## config.mk

```make
export PLATFORM = ihp-sg13g2
export DESIGN_NAME = knight_decoder_flat
export DESIGN_NICKNAME = d
export VERILOG_FILES = /design/src/rtl/knight_decoder_if.sv /design/src/rtl/knight_decoder.sv /design/src/flat_wrapper.sv
export SDC_FILE = /design/constraint.sdc
export NUM_CORES = 1
export LEC_CHECK = 0
export BUFFER_PORTS_ARGS = -buffer_cell sg13g2_buf_4
export CORE_MARGIN = 20
export CORE_UTILIZATION = 58
export DETAILED_ROUTE_END_ITERATION = 6
export GPL_TIMING_DRIVEN = 1
export HOLD_SLACK_MARGIN = 0.12
export PLACE_DENSITY = 0.84
export SLEW_MARGIN = 40
export SYNTH_ARGS = -nofsm -noshare
export SYNTH_HDL_FRONTEND = slang
export SYNTH_SLANG_ARGS = --single-unit
```

## constraint.sdc

```tcl
create_clock -name clk_in -period 2.15 [get_ports clk_in]
set_clock_uncertainty 0.15 [all_clocks]
set_input_delay 0.215 -clock clk_in [delete_from_list [all_inputs] [get_ports clk_in]]
set_output_delay 0.215 -clock clk_in [all_outputs]
set_load 0.05 [all_outputs]
```

## src/rtl/knight_decoder_if.sv

```systemverilog
// LED-bus bundle between a knight-rider scanner (master) and its decoder/checker (slave).
// The decoder builds without KNIGHT_DEC_SYNC_EN by default. Define that macro when led/led_stb must be synchronized into clk_in.
interface knight_decoder_if #(
  parameter int unsigned WIDTH = 8,
  parameter int unsigned CNT_W = 8
);
  localparam int unsigned POS_W = $clog2(WIDTH);

  logic [WIDTH-1:0] led;
  logic             led_stb;
  logic             clr_cnt;
  logic             locked;
  logic             dir;
  logic [POS_W-1:0] pos;
  logic             err;
  logic [CNT_W-1:0] sweep_cnt;
  logic [CNT_W-1:0] err_cnt;

  modport master (
    output led, led_stb, clr_cnt,
    input  locked, dir, pos, err, sweep_cnt, err_cnt
  );

  modport slave (
    input  led, led_stb, clr_cnt,
    output locked, dir, pos, err, sweep_cnt, err_cnt
  );
endinterface

```

## src/rtl/knight_decoder.sv

```systemverilog
// Receive-side checker for the knight-rider LED scanner: locks onto the sweep, reports head/dir,
// counts sweeps and violations. Define KNIGHT_DEC_SYNC_EN to add a 2-flop input synchronizer.
module knight_decoder #(
  parameter int unsigned WIDTH = 8,
  parameter int unsigned CNT_W = 8
) (
  input  logic              clk_in,
  input  logic              reset_n,
  knight_decoder_if.slave   bus
);
  localparam int unsigned POS_W = $clog2(WIDTH);
  localparam logic [WIDTH-1:0] ONE      = WIDTH'(1);
  localparam logic [WIDTH-1:0] MSB_ONLY = {1'b1, {(WIDTH-1){1'b0}}};
  localparam logic [WIDTH-1:0] TOP_TWO  = {2'b11, {(WIDTH-2){1'b0}}};

  typedef enum logic [1:0] {
    ST_HUNT,
    ST_ZERO,
    ST_LOCK
  } state_e;

  logic [WIDTH-1:0] led_s;
  logic             stb_s;

`ifdef KNIGHT_DEC_SYNC_EN
  logic [WIDTH-1:0] led_m_q, led_s_q;
  logic             stb_m_q, stb_s_q;

  // Two-stage synchronizer for an LED source outside the clk_in domain
  always_ff @(posedge clk_in or negedge reset_n) begin
    if (!reset_n) begin
      led_m_q <= '0;
      led_s_q <= '0;
      stb_m_q <= 1'b0;
      stb_s_q <= 1'b0;
    end else begin
      led_m_q <= bus.led;
      led_s_q <= led_m_q;
      stb_m_q <= bus.led_stb;
      stb_s_q <= stb_m_q;
    end
  end

  assign led_s = led_s_q;
  assign stb_s = stb_s_q;
`else
  assign led_s = bus.led;
  assign stb_s = bus.led_stb;
`endif

  // Legal successor of frame p for the given sweep direction; MSB of result is the new dir
  function automatic logic [WIDTH:0] model_next(input logic [WIDTH-1:0] p, input logic up);
    logic [WIDTH-1:0] f;
    logic             d;
    d = up;
    if (up) begin
      if (p == '0)                             f = ONE;
      else if (p == ONE)                       f = WIDTH'(3);
      else if (p[WIDTH-1:WIDTH-2] == 2'b10) begin
        f = '0;
        d = 1'b0;
      end else                                 f = p << 1;
    end else begin
      if (p == '0)                             f = MSB_ONLY;
      else if (p[WIDTH-1:WIDTH-2] == 2'b10)    f = TOP_TWO;
      else if (p == ONE) begin
        f = '0;
        d = 1'b1;
      end else                                 f = p >> 1;
    end
    return {d, f};
  endfunction

  function automatic logic [POS_W-1:0] hi_idx(input logic [WIDTH-1:0] v);
    logic [POS_W-1:0] idx;
    idx = '0;
    for (int unsigned i = 0; i < WIDTH; i++) begin
      if (v[POS_W'(i)]) idx = POS_W'(i);
    end
    return idx;
  endfunction

  function automatic logic [POS_W-1:0] lo_idx(input logic [WIDTH-1:0] v);
    logic [POS_W-1:0] idx;
    idx = '0;
    for (int unsigned i = 0; i < WIDTH; i++) begin
      if (v[POS_W'(WIDTH-1-i)]) idx = POS_W'(WIDTH-1-i);
    end
    return idx;
  endfunction

  state_e           state_q, state_d;
  logic [WIDTH-1:0] p_q, p_d;
  logic             dir_q, dir_d;
  logic [POS_W-1:0] pos_q, pos_d;
  logic             locked_q, locked_d;
  logic             err_q, err_d;
  logic [CNT_W-1:0] sweep_q, sweep_d;
  logic [CNT_W-1:0] errc_q, errc_d;
  logic [WIDTH:0]   nxt;

  always_ff @(posedge clk_in or negedge reset_n) begin
    if (!reset_n) begin
      state_q  <= ST_HUNT;
      p_q      <= '0;
      dir_q    <= 1'b1;
      pos_q    <= '0;
      locked_q <= 1'b0;
      err_q    <= 1'b0;
      sweep_q  <= '0;
      errc_q   <= '0;
    end else begin
      state_q  <= state_d;
      p_q      <= p_d;
      dir_q    <= dir_d;
      pos_q    <= pos_d;
      locked_q <= locked_d;
      err_q    <= err_d;
      sweep_q  <= sweep_d;
      errc_q   <= errc_d;
    end
  end

  // Next-state and registered-output logic; nothing moves without a strobed frame
  always_comb begin
    state_d = state_q;
    p_d     = p_q;
    dir_d   = dir_q;
    pos_d   = pos_q;
    err_d   = 1'b0;
    sweep_d = sweep_q;
    errc_d  = errc_q;
    nxt     = model_next(p_q, dir_q);

    if (stb_s) begin
      unique case (state_q)
        ST_HUNT: begin
          if (led_s == '0) state_d = ST_ZERO;
        end
        ST_ZERO: begin
          if (led_s == ONE) begin
            state_d = ST_LOCK;
            dir_d   = 1'b1;
            p_d     = ONE;
            pos_d   = '0;
          end else if (led_s == MSB_ONLY) begin
            state_d = ST_LOCK;
            dir_d   = 1'b0;
            p_d     = MSB_ONLY;
            pos_d   = POS_W'(WIDTH-1);
          end else if (led_s != '0) begin
            state_d = ST_HUNT;
          end
        end
        ST_LOCK: begin
          if (led_s == nxt[WIDTH-1:0]) begin
            p_d   = led_s;
            dir_d = nxt[WIDTH];
            if (nxt[WIDTH] != dir_q) sweep_d = sweep_q + CNT_W'(1);
            if (led_s != '0) pos_d = nxt[WIDTH] ? hi_idx(led_s) : lo_idx(led_s);
          end else begin
            // A zero mismatch also drops to HUNT so relock needs a fresh 0 frame
            err_d   = 1'b1;
            state_d = ST_HUNT;
            if (errc_q != '1) errc_d = errc_q + CNT_W'(1);
          end
        end
        default: state_d = ST_HUNT;
      endcase
    end

    if (bus.clr_cnt) begin
      sweep_d = '0;
      errc_d  = '0;
    end

    locked_d = (state_d == ST_LOCK);
  end

  assign bus.locked    = locked_q;
  assign bus.dir       = dir_q;
  assign bus.pos       = pos_q;
  assign bus.err       = err_q;
  assign bus.sweep_cnt = sweep_q;
  assign bus.err_cnt   = errc_q;
endmodule
```

## src/flat_wrapper.sv

```systemverilog
// flat-port wrapper written by rule: the top's interface ports become plain ports
module knight_decoder_flat 
#(
  parameter int unsigned WIDTH = 8,
  parameter int unsigned CNT_W = 8
)
  (clk_in, reset_n, bus_led, bus_led_stb, bus_clr_cnt, bus_locked, bus_dir, bus_pos, bus_err, bus_sweep_cnt, bus_err_cnt);
  knight_decoder_if #(.WIDTH(WIDTH), .CNT_W(CNT_W)) bus_i ();
  input  logic clk_in;
  input  logic reset_n;
  input wire logic [$bits(bus_i.led)-1:0] bus_led;
  input wire logic [$bits(bus_i.led_stb)-1:0] bus_led_stb;
  input wire logic [$bits(bus_i.clr_cnt)-1:0] bus_clr_cnt;
  output wire logic [$bits(bus_i.locked)-1:0] bus_locked;
  output wire logic [$bits(bus_i.dir)-1:0] bus_dir;
  output wire logic [$bits(bus_i.pos)-1:0] bus_pos;
  output wire logic [$bits(bus_i.err)-1:0] bus_err;
  output wire logic [$bits(bus_i.sweep_cnt)-1:0] bus_sweep_cnt;
  output wire logic [$bits(bus_i.err_cnt)-1:0] bus_err_cnt;
  assign bus_i.led = bus_led;
  assign bus_i.led_stb = bus_led_stb;
  assign bus_i.clr_cnt = bus_clr_cnt;
  assign bus_locked = bus_i.locked;
  assign bus_dir = bus_i.dir;
  assign bus_pos = bus_i.pos;
  assign bus_err = bus_i.err;
  assign bus_sweep_cnt = bus_i.sweep_cnt;
  assign bus_err_cnt = bus_i.err_cnt;
  knight_decoder #(.WIDTH(WIDTH), .CNT_W(CNT_W)) u_core (.clk_in(clk_in), .reset_n(reset_n), .bus(bus_i));
endmodule
```

==> run_results.csv, run 1 <==
group,metric,value,unit
logic_synthesis,yosysTopAreaCell,"sg13g2_dfrbpq_1",
timing,endpoints_failing_setup,0,
placed_design,postPlaceCellArea,4420,um^2
power_and_ir_drop,switching_fraction,14.6,%
timing,final.period_utilization,92.4,%
power_and_ir_drop,pwr_density_cell,247,nW/um^2
setup_path,worstRegToRegCells,11,
power_and_ir_drop,power.combinational.fraction,5.4,%
placed_design,routabilityCongestion,0.483,
setup_path,cp.depth,11,
setup_path,kind_of_launch_point_of_the_worst_setup_path,"register",
clocking,tritoncts_num_sinks,32,
floorplan,die_h,122,um
logic_synthesis,yosys_warnings,1,
detailed_routing,first_pass_iters,4,
setup_path,critical_path_peak_fanout,8,
setup_path,timing.reg2reg.setup_slack,0.16,ns
floorplan,die_area,15000,um^2
timing,drv_fanout,0,
placed_design,dpl.cell_count,302,
clocking,path_clk_slew,0.04,ns
logic_synthesis,top_count_cell_post_synth,"sg13g2_dfrbpq_1",
timing,unrepaired_setup_endpoints_after_global_routing,"false",
floorplan,fp.dieW,122,um
global_routing,remaining_global_route_overflow,0,
logic_synthesis,post_synth_main_area_contributors,"sg13g2_dfrbpq_1, sg13g2_mux2_1, sg13g2_nor2_1",
setup_path,critical_path_s_largest_stage_delay,0.42,ns
logic_synthesis,syn-instance-count,257,
logic_synthesis,synth_ff_type,"sg13g2_dfrbpq_1",
logic_synthesis,synthDominantCellAreaShare,39.8,%
detailed_routing,initial_drt_markers,147,
setup_path,worstPathArrival,1.93,ns
finish,finalNetCount,334,
timing,max_slew.worst_pin.slew,0.480,ns
setup_path,most_used_cell_along_the_critical_path,"sg13g2_buf_2",
setup_path,timing.critical_path.max_delay_family,"buffers and inverters",
timing,timing.fmax,503,MHz
finish,final_cells,320,
floorplan,ios,34,
floorplan,floorplan.core_area,6520,um^2
timing,worst_hold_slack,0.140,ns
logic_synthesis,synth-seq-area-share,39.8,%
timing,fin_setup_tns,0,ns
global_routing,grt_antenna_before_repair,0,
setup_path,worst-setup-path-type,"reg2reg",
worst_hold_path,hold_path_class,"in2reg",
setup_path,setup.worst_path.end_class,"register",
timing,slew-limit-headroom,80.8,%
finish,post_route_cells_drive_above_1_share,15.9,%
power_and_ir_drop,switchingPower,0.168,mW
power_and_ir_drop,pwr-share-seq,69.8,%
timing,final_period_minus_worst_setup_slack,1.99,ns
floorplan,num_rows,21,
timing,report.final.hold_viol_count,0,
detailed_routing,avgRoutedWirePerCell,22.8,um
logic_synthesis,synth_area_per_cell,15.3,um^2
clocking,numCtsBuffers,9,
finish,flow.area_growth_from_synthesis,18.6,%
clocking,htreeDepth,3,
floorplan,floorplan.initialDensity,60.5,%
placed_design,place.detailed.hpwl,5.50,mm
detailed_routing,viasPerCell,6.44,
clocking,clock_latency,0.21,ns
global_routing,grt_first_pass_wirelength,11.6,mm
finish,number_of_diodes,0,
global_routing,via_count_of_the_first_global_routing_pass,1929,
run_status,run_status,"finished, final reports clean",
power_and_ir_drop,finalPower,1.15,mW
logic_synthesis,yosys_register_bits,32,
finish,finished_layout_cell_area,4670,um^2
setup_path,required_time_of_the_critical_path,2.09,ns
clocking,clock_path_buffers,2,
setup_path,critical_path_buf_inv_count,4,
logic_synthesis,syn_area,3940,um^2
logic_synthesis,netlist-cell-type-count,33,
setup_path,critical_path.cell_chain,"buf_2 -> buf_1 -> nand3b_1 -> and3_1 -> a221oi_1 -> nand3b_1 -> nor4_2 -> buf_2 -> buf_2 -> nand2_1 -> mux2_1",
run,cap_violations,0,
clocking,tritoncts,"built",
placed_design,portBuffers,33,
detailed_routing,routed_wirelength,7.30,mm
power_and_ir_drop,max-vdd-ir-drop,0.00398,V
timing,report.final.slew_viol_count,0,
worst_hold_path,whs_path_depth,3,
power_and_ir_drop,p_leak,143,nW
detailed_routing,antenna_violating_nets_post_route,0,
clocking,clock_tree.root_cell,"sg13g2_buf_4",
floorplan,tap-cell-count,0,
global_routing,groute.usage.overall,6.64,%
logic_synthesis,synth_nets,269,
global_routing,grt_max_degree,9,
power_and_ir_drop,cellInternalPower,0.984,mW
logic_synthesis,synthTopCellsByCount,"sg13g2_dfrbpq_1, sg13g2_nor2_1, sg13g2_mux2_1, sg13g2_nand2_1",
detailed_routing,remaining_drc_errors,0,
power_and_ir_drop,clockPowerShare,24.8,%
detailed_routing,dr_total_vias,2060,
setup_path,timing.critical_path.slowest_stage_cell,"sg13g2_a221oi_1",
## path summary, 6_finish.rpt
path	from	endpoint
min	bus_led[5]	u_core.p_q[5]
max in group asynchronous	reset_n	u_core.bus.pos[1]
max reg2reg	u_core.bus.dir	u_core.bus.sweep_cnt[4]
min reg2reg	u_core.bus.err_cnt[7]	u_core.bus.err_cnt[7]
min in group asynchronous	reset_n	u_core.bus.sweep_cnt[3]
max	u_core.bus.dir	u_core.bus.sweep_cnt[4]
## cell families after synthesis
family | count (synthesis) | synth area share, %
simple gates | 128 | 30.4
compound gates | 41 | 10.4
buf+inv | 25 | 6.17
mux | 20 | 9.21
xor+xnor | 11 | 4.05
flops | 32 | 39.8
## per-stage QoR
step	util (%)	setup slack [ns]
6_report	71.7	0.163
3_3_place_gp	67.8	0.196
2_1_floorplan	-	0.261
5_1_grt	71.7	0.0343
3_5_place_dp	67.8	0.164
4_1_cts	70.6	0.137
## what timing repair did
action                                  CTS  global route
setup buffers                             0             3
endpoints found under the setup margin    0            12
endpoints found under the hold margin     9             3
hold buffers                              3             3
resized for setup                         0             1
## layout make-up
| cell class | instances | area, um^2 |
|---|---|---|
| clock buffers | 9 | 131 |
| multi-input cells | 200 | 2130 |
| inverters | 16 | 87.1 |
| fillers | 304 | 1840 |
| flip-flops and latches | 32 | 1570 |
| repair buffers | 63 | 758 |
## layout by cell type, fill, tap and decap left out, types with 7 or more instances in the layout
| cell | n |
|---|---|
| sg13g2_nor3_1 | 10 |
| sg13g2_nor4_1 | 7 |
| sg13g2_nand4_1 | 7 |
| sg13g2_dfrbpq_1 | 32 |
| sg13g2_buf_1 | 20 |
| sg13g2_and2_1 | 9 |
| sg13g2_xnor2_1 | 9 |
| sg13g2_nor2b_1 | 11 |
| sg13g2_nor2_1 | 24 |
| sg13g2_o21ai_1 | 13 |
| sg13g2_mux2_1 | 20 |
| sg13g2_nand2b_1 | 10 |
| sg13g2_a21oi_1 | 16 |
| sg13g2_inv_1 | 16 |
| sg13g2_buf_4 | 42 |
| sg13g2_nand3_1 | 9 |
| sg13g2_or2_1 | 7 |
| sg13g2_nand2_1 | 18 |
## per-layer routing
metal,up-vias,GRT usage (%),wire (um)
Metal4,2,0.0932,281
Metal1,1049,-,-
Metal2,950,17.9,3960
Metal3,59,9.66,3040
Metal5,-,0,18
## worst reg2reg max path, stage by stage, from the launching register on
cell,delay [ns]
sg13g2_dfrbpq_1,0.24
sg13g2_buf_2,0.15
sg13g2_buf_1,0.10
sg13g2_nand3b_1,0.09
sg13g2_and3_1,0.10
sg13g2_a221oi_1,0.42
sg13g2_nand3b_1,0.18
sg13g2_nor4_2,0.05
sg13g2_buf_2,0.11
sg13g2_buf_2,0.09
sg13g2_nand2_1,0.04
sg13g2_mux2_1,0.16
## sequential cells by signal (all words and copies together), names as in the netlist
name / flops
u_core.bus.dir: 1
u_core.bus.err_cnt: 8
u_core.p_q: 8
u_core.bus.err: 1
u_core.bus.sweep_cnt: 8
u_core.bus.pos: 3
u_core.bus.locked: 1
u_core.state_q: 2
## power groups by stage
stage / clock network, mW / registers [mW] / logic, mW
floorplan: 0 / 0.814 / 0.0234
global placement: 0 / 0.813 / 0.0532
detailed placement: 0 / 0.813 / 0.0543
CTS: 0.294 / 0.804 / 0.0582
global route: 0.316 / 0.803 / 0.0677
finish: 0.286 / 0.804 / 0.0624
Note: power is estimated with default switching activity, not from simulation.
==> run 2: changes to the inputs <==
--- a/config.mk
+++ b/config.mk
@@ -5,11 +5,13 @@
 export SDC_FILE = /design/constraint.sdc
 export NUM_CORES = 1
 export LEC_CHECK = 0
+export ABC_AREA = 1
 export BUFFER_PORTS_ARGS = -buffer_cell sg13g2_buf_4
 export CORE_MARGIN = 20
 export CORE_UTILIZATION = 58
+export CTS_CLUSTER_DIAMETER = 30
 export DETAILED_ROUTE_END_ITERATION = 6
-export GPL_TIMING_DRIVEN = 1
+export GPL_TIMING_DRIVEN = 0
 export HOLD_SLACK_MARGIN = 0.12
 export PLACE_DENSITY = 0.84
 export SLEW_MARGIN = 40
==> run 2 against run 1 <==
Net effect: setup slack improved by 0.0015 ns; count of clock-buffer cells in the layout did not move; sequential cell count did not move; design area rose by 3.6%; global-route usage rose by 1.3 points; sequential power barely moved; synthesized area fell by 0.41%; power rose by 0.93%.
==> run_results.csv, run 2 <==
group,metric,value,unit
timing,worst_hold_slack,0.148,ns
finish,multiInputGateArea,1970,um^2
power_and_ir_drop,max-vdd-ir-drop,0.00228,V
detailed_routing,route.metal4.wl,559,um
setup_path,worstRegToRegCells,17,
logic_synthesis,yosysTopAreaCell,"sg13g2_dfrbpq_1",
finish,mostFrequentLayoutCell,"sg13g2_nand2_1",
worst_hold_path,hold_path_class,"reg2reg",
clocking,htreeDepth,3,
setup_path,critical_path_peak_fanout,8,
detailed_routing,viasPerCell,5.92,
power_and_ir_drop,switchingPower,0.173,mW
logic_synthesis,synthTopCellsByCount,"sg13g2_nand2_1, sg13g2_nand3_1, sg13g2_dfrbpq_1, sg13g2_inv_1, sg13g2_nor2_1",
logic_synthesis,synth_ff_type,"sg13g2_dfrbpq_1",
setup_path,worstPathArrival,1.93,ns
floorplan,die_area,14900,um^2
clocking,tritoncts,"built",
global_routing,groute.usage.overall,7.94,%
setup_path,crit-reg2reg-launch,"u_core.bus.dir",
setup_path,required_time_of_the_critical_path,2.09,ns
timing,slew-limit-headroom,90.3,%
timing,postLayoutSetupSlackWorst,0.165,ns
floorplan,fp.dieW,122,um
setup_path,crit_start,"u_core.bus.dir",
finish,flow.area_growth_from_synthesis,23.4,%
timing,report.final.hold_viol_count,0,
placed_design,portBuffers,33,
detailed_routing,initial_drt_markers,178,
timing,drv_fanout,0,
finish,seqCellArea,1570,um^2
logic_synthesis,netlist-cell-type-count,22,
floorplan,floorplan.core_area,6520,um^2
setup_path,timing.reg2reg.setup_slack,0.17,ns
power_and_ir_drop,pwr_density_cell,240,nW/um^2
finish,post_route_cells_drive_above_1_share,17.0,%
global_routing,grt_first_pass_wirelength,13.0,mm
timing,unrepaired_setup_endpoints_after_global_routing,"false",
clocking,path_clk_slew,0.04,ns
logic_synthesis,top_count_cell_post_synth,"sg13g2_nand2_1",
finish,number_of_diodes,0,
global_routing,remaining_global_route_overflow,0,
timing,endpoints_failing_setup,0,
setup_path,setup.worst_path.end_class,"register",
logic_synthesis,syn-instance-count,306,
detailed_routing,wl_metal3,3.40,mm
floorplan,floorplan.initialDensity,60.2,%
setup_path,worstReg2RegEnd,"u_core.p_q[0]",
floorplan,die_h,122,um
power_and_ir_drop,clockPowerShare,24.4,%
timing,final.period_utilization,92.3,%
detailed_routing,first_pass_iters,4,
setup_path,kind_of_launch_point_of_the_worst_setup_path,"register",
logic_synthesis,syn_area,3920,um^2
timing,max_slew.worst_pin.slew,0.242,ns
floorplan,tap-cell-count,0,
detailed_routing,routedLengthmetal2,3.94,mm
logic_synthesis,synth_nets,318,
clocking,clock_path_buffers,2,
power_and_ir_drop,finalPower,1.16,mW
power_and_ir_drop,p_leak,137,nW
logic_synthesis,synth_area_per_cell,12.8,um^2
placed_design,place.detailed.hpwl,6.09,mm
power_and_ir_drop,cellInternalPower,0.990,mW
global_routing,via_count_of_the_first_global_routing_pass,2207,
run_status,run_status,"finished, final reports clean",
power_and_ir_drop,switching_fraction,14.8,%
detailed_routing,dr_total_vias,2231,
detailed_routing,antenna_violating_nets_post_route,0,
finish,final_cells,377,
timing,report.final.slew_viol_count,0,
detailed_routing,remaining_drc_errors,0,
floorplan,num_rows,21,
clocking,clock_tree.root_cell,"sg13g2_buf_4",
finish,mostFrequentLayoutCells,"sg13g2_nand2_1, sg13g2_buf_4, sg13g2_nand3_1",
logic_synthesis,post_synth_main_area_contributors,"sg13g2_dfrbpq_1, sg13g2_nand2_1, sg13g2_nand3_1",
clocking,tritoncts_num_sinks,32,
logic_synthesis,yosys_warnings,1,
setup_path,critical_path.endpoint,"u_core.p_q[0]",
logic_synthesis,yosys_register_bits,32,
placed_design,dpl.cell_count,354,
power_and_ir_drop,power.combinational.fraction,6.4,%
global_routing,grt_antenna_before_repair,0,
detailed_routing,avgRoutedWirePerCell,21.0,um
logic_synthesis,synthDominantCellAreaShare,39.9,%
timing,timing.fmax,504,MHz
detailed_routing,routed_wirelength,7.92,mm
floorplan,ios,34,
setup_path,worst-setup-path-type,"reg2reg",
clocking,clock_latency,0.22,ns
timing,final_period_minus_worst_setup_slack,1.98,ns
power_and_ir_drop,pwr-share-seq,69.2,%
clocking,numCtsBuffers,9,
finish,n_fill_cell,310,
placed_design,routabilityCongestion,0.474,
placed_design,place_ws,-0.188,ns
logic_synthesis,synth-seq-area-share,39.9,%
finish,finalNetCount,391,
run,cap_violations,0,
global_routing,grt_max_degree,9,
-- run 2: changes by cell type after synthesis, moves of 6 or more --
cell	previous run	this run
sg13g2_and2_1	9	0
sg13g2_inv_1	16	32
sg13g2_mux2_1	20	0
sg13g2_nand2_1	18	94
sg13g2_nand2_2	1	7
sg13g2_nand2b_1	10	3
sg13g2_nand3_1	9	37
sg13g2_nor2b_1	11	4
sg13g2_or2_1	7	0
-- run 2: per-layer routing --
| metal | up-vias | share of wire [%] | track usage, % |
|---|---|---|---|
| Metal1 | 1159 | - | - |
| Metal2 | 977 | 50 | 19.8 |
| Metal3 | 93 | 43 | 12.5 |
| Metal4 | 2 | 7.1 | 0.325 |
| Metal5 | - | 0.20 | 0 |
-- run 2: what timing repair did --
item,in CTS,in global routing
endpoints found under the hold margin,16,0
pin swaps,2,3
endpoints found under the setup margin,10,18
hold buffers,10,0
resized for setup,1,3
setup buffers,2,2
-- run 2: how the worst min path moves through the flow --
stage	start	to	slack, ns	cells after the start
finish	u_core.bus.pos[1]	u_core.bus.pos[1]	0.15	2
floorplan	bus_clr_cnt	u_core.bus.err_cnt[7]	0.12	1
detailed placement	u_core.bus.pos[1]	u_core.bus.pos[1]	0.13	2
global placement	u_core.bus.pos[0]	u_core.bus.pos[0]	0.13	2
CTS	u_core.bus.pos[1]	u_core.bus.pos[1]	0.15	2
global route	u_core.bus.pos[1]	u_core.bus.pos[1]	0.17	2
-- run 2: power groups by stage --
stage	clock [mW]	sequential (mW)	combinational, mW
2_1_floorplan	0	0.815	0.0251
5_1_grt	0.312	0.805	0.0809
3_5_place_dp	0	0.814	0.0605
4_1_cts	0.292	0.805	0.0721
3_3_place_gp	0	0.814	0.0560
6_report	0.283	0.805	0.0745
-- run 2: cells by family (layout without fill, tap and decap cells) --
logic type | count (synthesis) | count (layout) | synth area share, %
XOR/XNOR | 7 | 7 | 2.59
AO/OA/AOI/OAI | 32 | 32 | 7.40
buffers and inverters | 43 | 114 | 9.94
AND/OR/NAND/NOR | 192 | 192 | 40.1
flip-flops | 32 | 32 | 39.9
-- run 2: area by class of cell --
cell class | instances | share of cell area [%]
inverter | 34 | 4.12
buffer | 9 | 3.93
timing repair buffer | 62 | 16.3
clock buffer | 9 | 2.70
multi-input combinational | 231 | 40.6
sequential | 32 | 32.4
-- run 2: worst max-delay path, cell delays in order, from the launching register on --
cell	delay [ns]
sg13g2_dfrbpq_1	0.20
sg13g2_buf_16	0.08
sg13g2_buf_2	0.13
sg13g2_inv_8	0.04
sg13g2_buf_16	0.07
sg13g2_buf_2	0.11
sg13g2_nand3_1	0.11
sg13g2_nand2_1	0.07
sg13g2_nand2_2	0.05
sg13g2_nand2_2	0.04
sg13g2_nand2_2	0.06
sg13g2_nor2_2	0.11
sg13g2_nand3_1	0.15
sg13g2_nor2_2	0.12
sg13g2_nor2b_2	0.07
sg13g2_buf_8	0.08
sg13g2_buf_2	0.12
sg13g2_o21ai_1	0.10
-- run 2: per-stage QoR --
step | instance area [um^2] | setup TNS, ns | utilization [%]
floorplan | 3920 | 0 | -
global placement | 4400 | 0 | 67.6
detailed placement | 4510 | -1.58 | 69.3
CTS | 4820 | 0 | 74.0
global route | 4840 | 0 | 74.3
finish | 4840 | 0 | 74.3
==> run 3: changes to the inputs <==
--- a/config.mk
+++ b/config.mk
@@ -6,14 +6,15 @@
 export NUM_CORES = 1
 export LEC_CHECK = 0
 export ABC_AREA = 1
+export ABC_CLOCK_PERIOD_IN_PS = 2150
 export BUFFER_PORTS_ARGS = -buffer_cell sg13g2_buf_4
 export CORE_MARGIN = 20
-export CORE_UTILIZATION = 58
+export CORE_UTILIZATION = 50
 export CTS_CLUSTER_DIAMETER = 30
 export DETAILED_ROUTE_END_ITERATION = 6
 export GPL_TIMING_DRIVEN = 0
 export HOLD_SLACK_MARGIN = 0.12
-export PLACE_DENSITY = 0.84
+export PLACE_DENSITY = 0.74
 export SLEW_MARGIN = 40
 export SYNTH_ARGS = -nofsm -noshare
 export SYNTH_HDL_FRONTEND = slang
==> run 3 against run 2 <==
Net effect: sequential cell count unchanged; final cell count up 0.53%; critical path type unchanged; combinational power barely moved; hold slack got worse by 0.0029 ns; highest routed layer is now Metal4; via count shrank 2.7%; die area grew 11%; first-iteration DRC count decreased by 37%; design area rose by 0.30%.
==> run_results.csv, run 3 (synthesized netlist as in run 2, its figures left out) <==
group,metric,value,unit
run_status,run_status,"finished, final reports clean",
global_routing,via_count_of_the_first_global_routing_pass,2289,
setup_path,worstPathArrival,1.94,ns
setup_path,cp.depth,16,
placed_design,place.detailed.hpwl,6.28,mm
placed_design,postPlaceCellArea,4510,um^2
global_routing,groute.usage.overall,7.50,%
timing,postLayoutSetupSlackWorst,0.153,ns
global_routing,grt_first_pass_wirelength,13.7,mm
power_and_ir_drop,power.combinational.fraction,6.4,%
floorplan,die_area,16500,um^2
timing,report.final.slew_viol_count,0,
clocking,tritoncts,"built",
clocking,tritoncts_num_sinks,32,
finish,post_route_cells_drive_above_1_share,16.9,%
global_routing,grt_max_degree,9,
floorplan,tap-cell-count,0,
worst_hold_path,hold_path_class,"reg2reg",
floorplan,num_rows,22,
setup_path,setup.worst_path.end_class,"register",
floorplan,ios,34,
clocking,path_clk_slew,0.04,ns
detailed_routing,route.metal4.wl,327,um
floorplan,floorplan.core_area,7340,um^2
setup_path,timing.critical_path.slowest_stage_cell,"sg13g2_dfrbpq_1",
finish,n_fill_cell,390,
detailed_routing,initial_drt_markers,113,
timing,timing.fmax,501,MHz
placed_design,portBuffers,33,
power_and_ir_drop,cellInternalPower,0.991,mW
setup_path,critical_path.cell_chain,"buf_16 -> buf_2 -> inv_8 -> buf_16 -> buf_2 -> nand3_1 -> nand2_1 -> xnor2_1 -> nand2_1 -> nor2_2 -> nand3_1 -> nor2_2 -> nor2b_2 -> buf_8 -> buf_2 -> o21ai_1",
power_and_ir_drop,max-vdd-ir-drop,0.00187,V
worst_hold_path,whs_path_depth,2,
setup_path,kind_of_launch_point_of_the_worst_setup_path,"register",
power_and_ir_drop,pwr_density_cell,240,nW/um^2
setup_path,required_time_of_the_critical_path,2.09,ns
setup_path,worstRegToRegCells,16,
detailed_routing,routedLengthmetal2,4.22,mm
timing,final.period_utilization,92.9,%
placed_design,place_ws,-0.238,ns
clocking,clock_path_buffers,2,
finish,final_cells,379,
finish,finished_layout_cell_area,4860,um^2
setup_path,worst-setup-path-type,"reg2reg",
global_routing,remaining_global_route_overflow,0,
power_and_ir_drop,clockPowerShare,24.6,%
timing,unrepaired_setup_endpoints_after_global_routing,"false",
clocking,htreeDepth,3,
run,cap_violations,0,
finish,number_of_diodes,0,
global_routing,grt_antenna_before_repair,0,
timing,endpoints_failing_setup,0,
timing,drv_fanout,0,
floorplan,die_h,129,um
detailed_routing,antenna_violating_nets_post_route,0,
setup_path,critical_path_peak_fanout,8,
detailed_routing,avgRoutedWirePerCell,21.5,um
setup_path,critical_path_s_largest_stage_delay,0.20,ns
power_and_ir_drop,p_leak,185,nW
detailed_routing,viasPerCell,5.73,
timing,report.final.hold_viol_count,0,
detailed_routing,first_pass_iters,4,
detailed_routing,wl_metal3,3.60,mm
power_and_ir_drop,pwr-share-seq,69.0,%
setup_path,timing.critical_path.max_delay_family,"simple AND/OR/NAND/NOR gates",
finish,flow.area_growth_from_synthesis,23.8,%
finish,finalNetCount,393,
placed_design,dpl.cell_count,353,
floorplan,fp.dieW,129,um
detailed_routing,routed_wirelength,8.15,mm
detailed_routing,dr_total_vias,2171,
clocking,clock_tree.root_cell,"sg13g2_buf_4",
setup_path,most_used_cell_along_the_critical_path,"sg13g2_buf_2",
power_and_ir_drop,switchingPower,0.176,mW
finish,mostFrequentLayoutCells,"sg13g2_nand2_1, sg13g2_buf_4, sg13g2_nand3_1",
floorplan,floorplan.initialDensity,53.4,%
clocking,clock_latency,0.22,ns
timing,slew-limit-headroom,89.8,%
placed_design,routabilityCongestion,0.490,
timing,max_slew.worst_pin.slew,0.255,ns
clocking,numCtsBuffers,9,
finish,mostFrequentLayoutCell,"sg13g2_nand2_1",
detailed_routing,remaining_drc_errors,0,
timing,final_period_minus_worst_setup_slack,2.00,ns
power_and_ir_drop,switching_fraction,15.1,%
setup_path,critical_path_buf_inv_count,7,
## run 3: cell types whose count changed in the layout (fill, tap and decap cells not counted), sizes merged
cell  delta
buf      +2
## run 3: worst reg2reg max path: stages, from the launching register on
cell and delay (ns):
sg13g2_dfrbpq_1 0.20, sg13g2_buf_16 0.08, sg13g2_buf_2 0.13, sg13g2_inv_8 0.04, sg13g2_buf_16 0.06, sg13g2_buf_2 0.12, sg13g2_nand3_1 0.09, sg13g2_nand2_1 0.06
sg13g2_xnor2_1 0.10, sg13g2_nand2_1 0.10, sg13g2_nor2_2 0.10, sg13g2_nand3_1 0.13, sg13g2_nor2_2 0.11, sg13g2_nor2b_2 0.07, sg13g2_buf_8 0.08, sg13g2_buf_2 0.13
sg13g2_o21ai_1 0.12
## run 3: path summary, 6_finish.rpt
path | start | endpoint | slack [ns]
hold / removal | u_core.bus.pos[1] | u_core.bus.pos[1] | 0.14
hold reg to reg | u_core.bus.pos[1] | u_core.bus.pos[1] | 0.14
min in group asynchronous | reset_n | u_core.p_q[6] | 0.21
setup / recovery | u_core.bus.dir | u_core.p_q[5] | 0.15
max in group asynchronous | reset_n | u_core.bus.err_cnt[4] | 1.11
setup reg to reg | u_core.bus.dir | u_core.p_q[5] | 0.15
## run 3: metal layers
metal | vias to the layer above | part of all wire (%) | track usage (%)
Metal4 | 0 | 4.0 | 0.635
Metal3 | 42 | 44 | 11.4
Metal2 | 963 | 52 | 18.9
Metal1 | 1166 | - | -
Metal5 | - | 0 | 0
## run 3: what timing repair did
| item | in CTS | in global routing |
|---|---|---|
| setup buffers | 2 | 5 |
| setup endpoints to repair | 11 | 20 |
| hold endpoints to repair | 16 | 0 |
| hold buffers | 10 | 0 |
| gates resized for setup | 1 | 3 |
| pin swaps | 2 | 4 |
## run 3: area by class of cell
cell class                      count  area, um^2  share of cell area, %
Buffer                              9         191                   3.92
Clock buffer                        9         131                   2.69
Inverter                           34         200                   4.11
Multi-Input combinational cell    231        1970                   40.5
Sequential cell                    32        1570                   32.3
Timing Repair Buffer               64         802                   16.5
## run 3: stage by stage
step                TNS (ns)  power [mW]  hold WS (ns)  util [%]
floorplan                  0       0.840         0.118         -
global placement           0       0.871         0.136      60.0
detailed placement     -2.07       0.875         0.134      61.3
CTS                        0        1.17         0.151      65.6
global route               0        1.20         0.167      66.1
finish                     0        1.17         0.145      66.1
## run 3: power groups by stage
| stage | Clock [mW] | Sequential, mW | Combinational (mW) |
|---|---|---|---|
| detailed placement | 0 | 0.814 | 0.0609 |
| global route | 0.315 | 0.804 | 0.0820 |
| CTS | 0.295 | 0.805 | 0.0725 |
| global placement | 0 | 0.814 | 0.0565 |
| finish | 0.287 | 0.805 | 0.0745 |
| floorplan | 0 | 0.815 | 0.0251 |
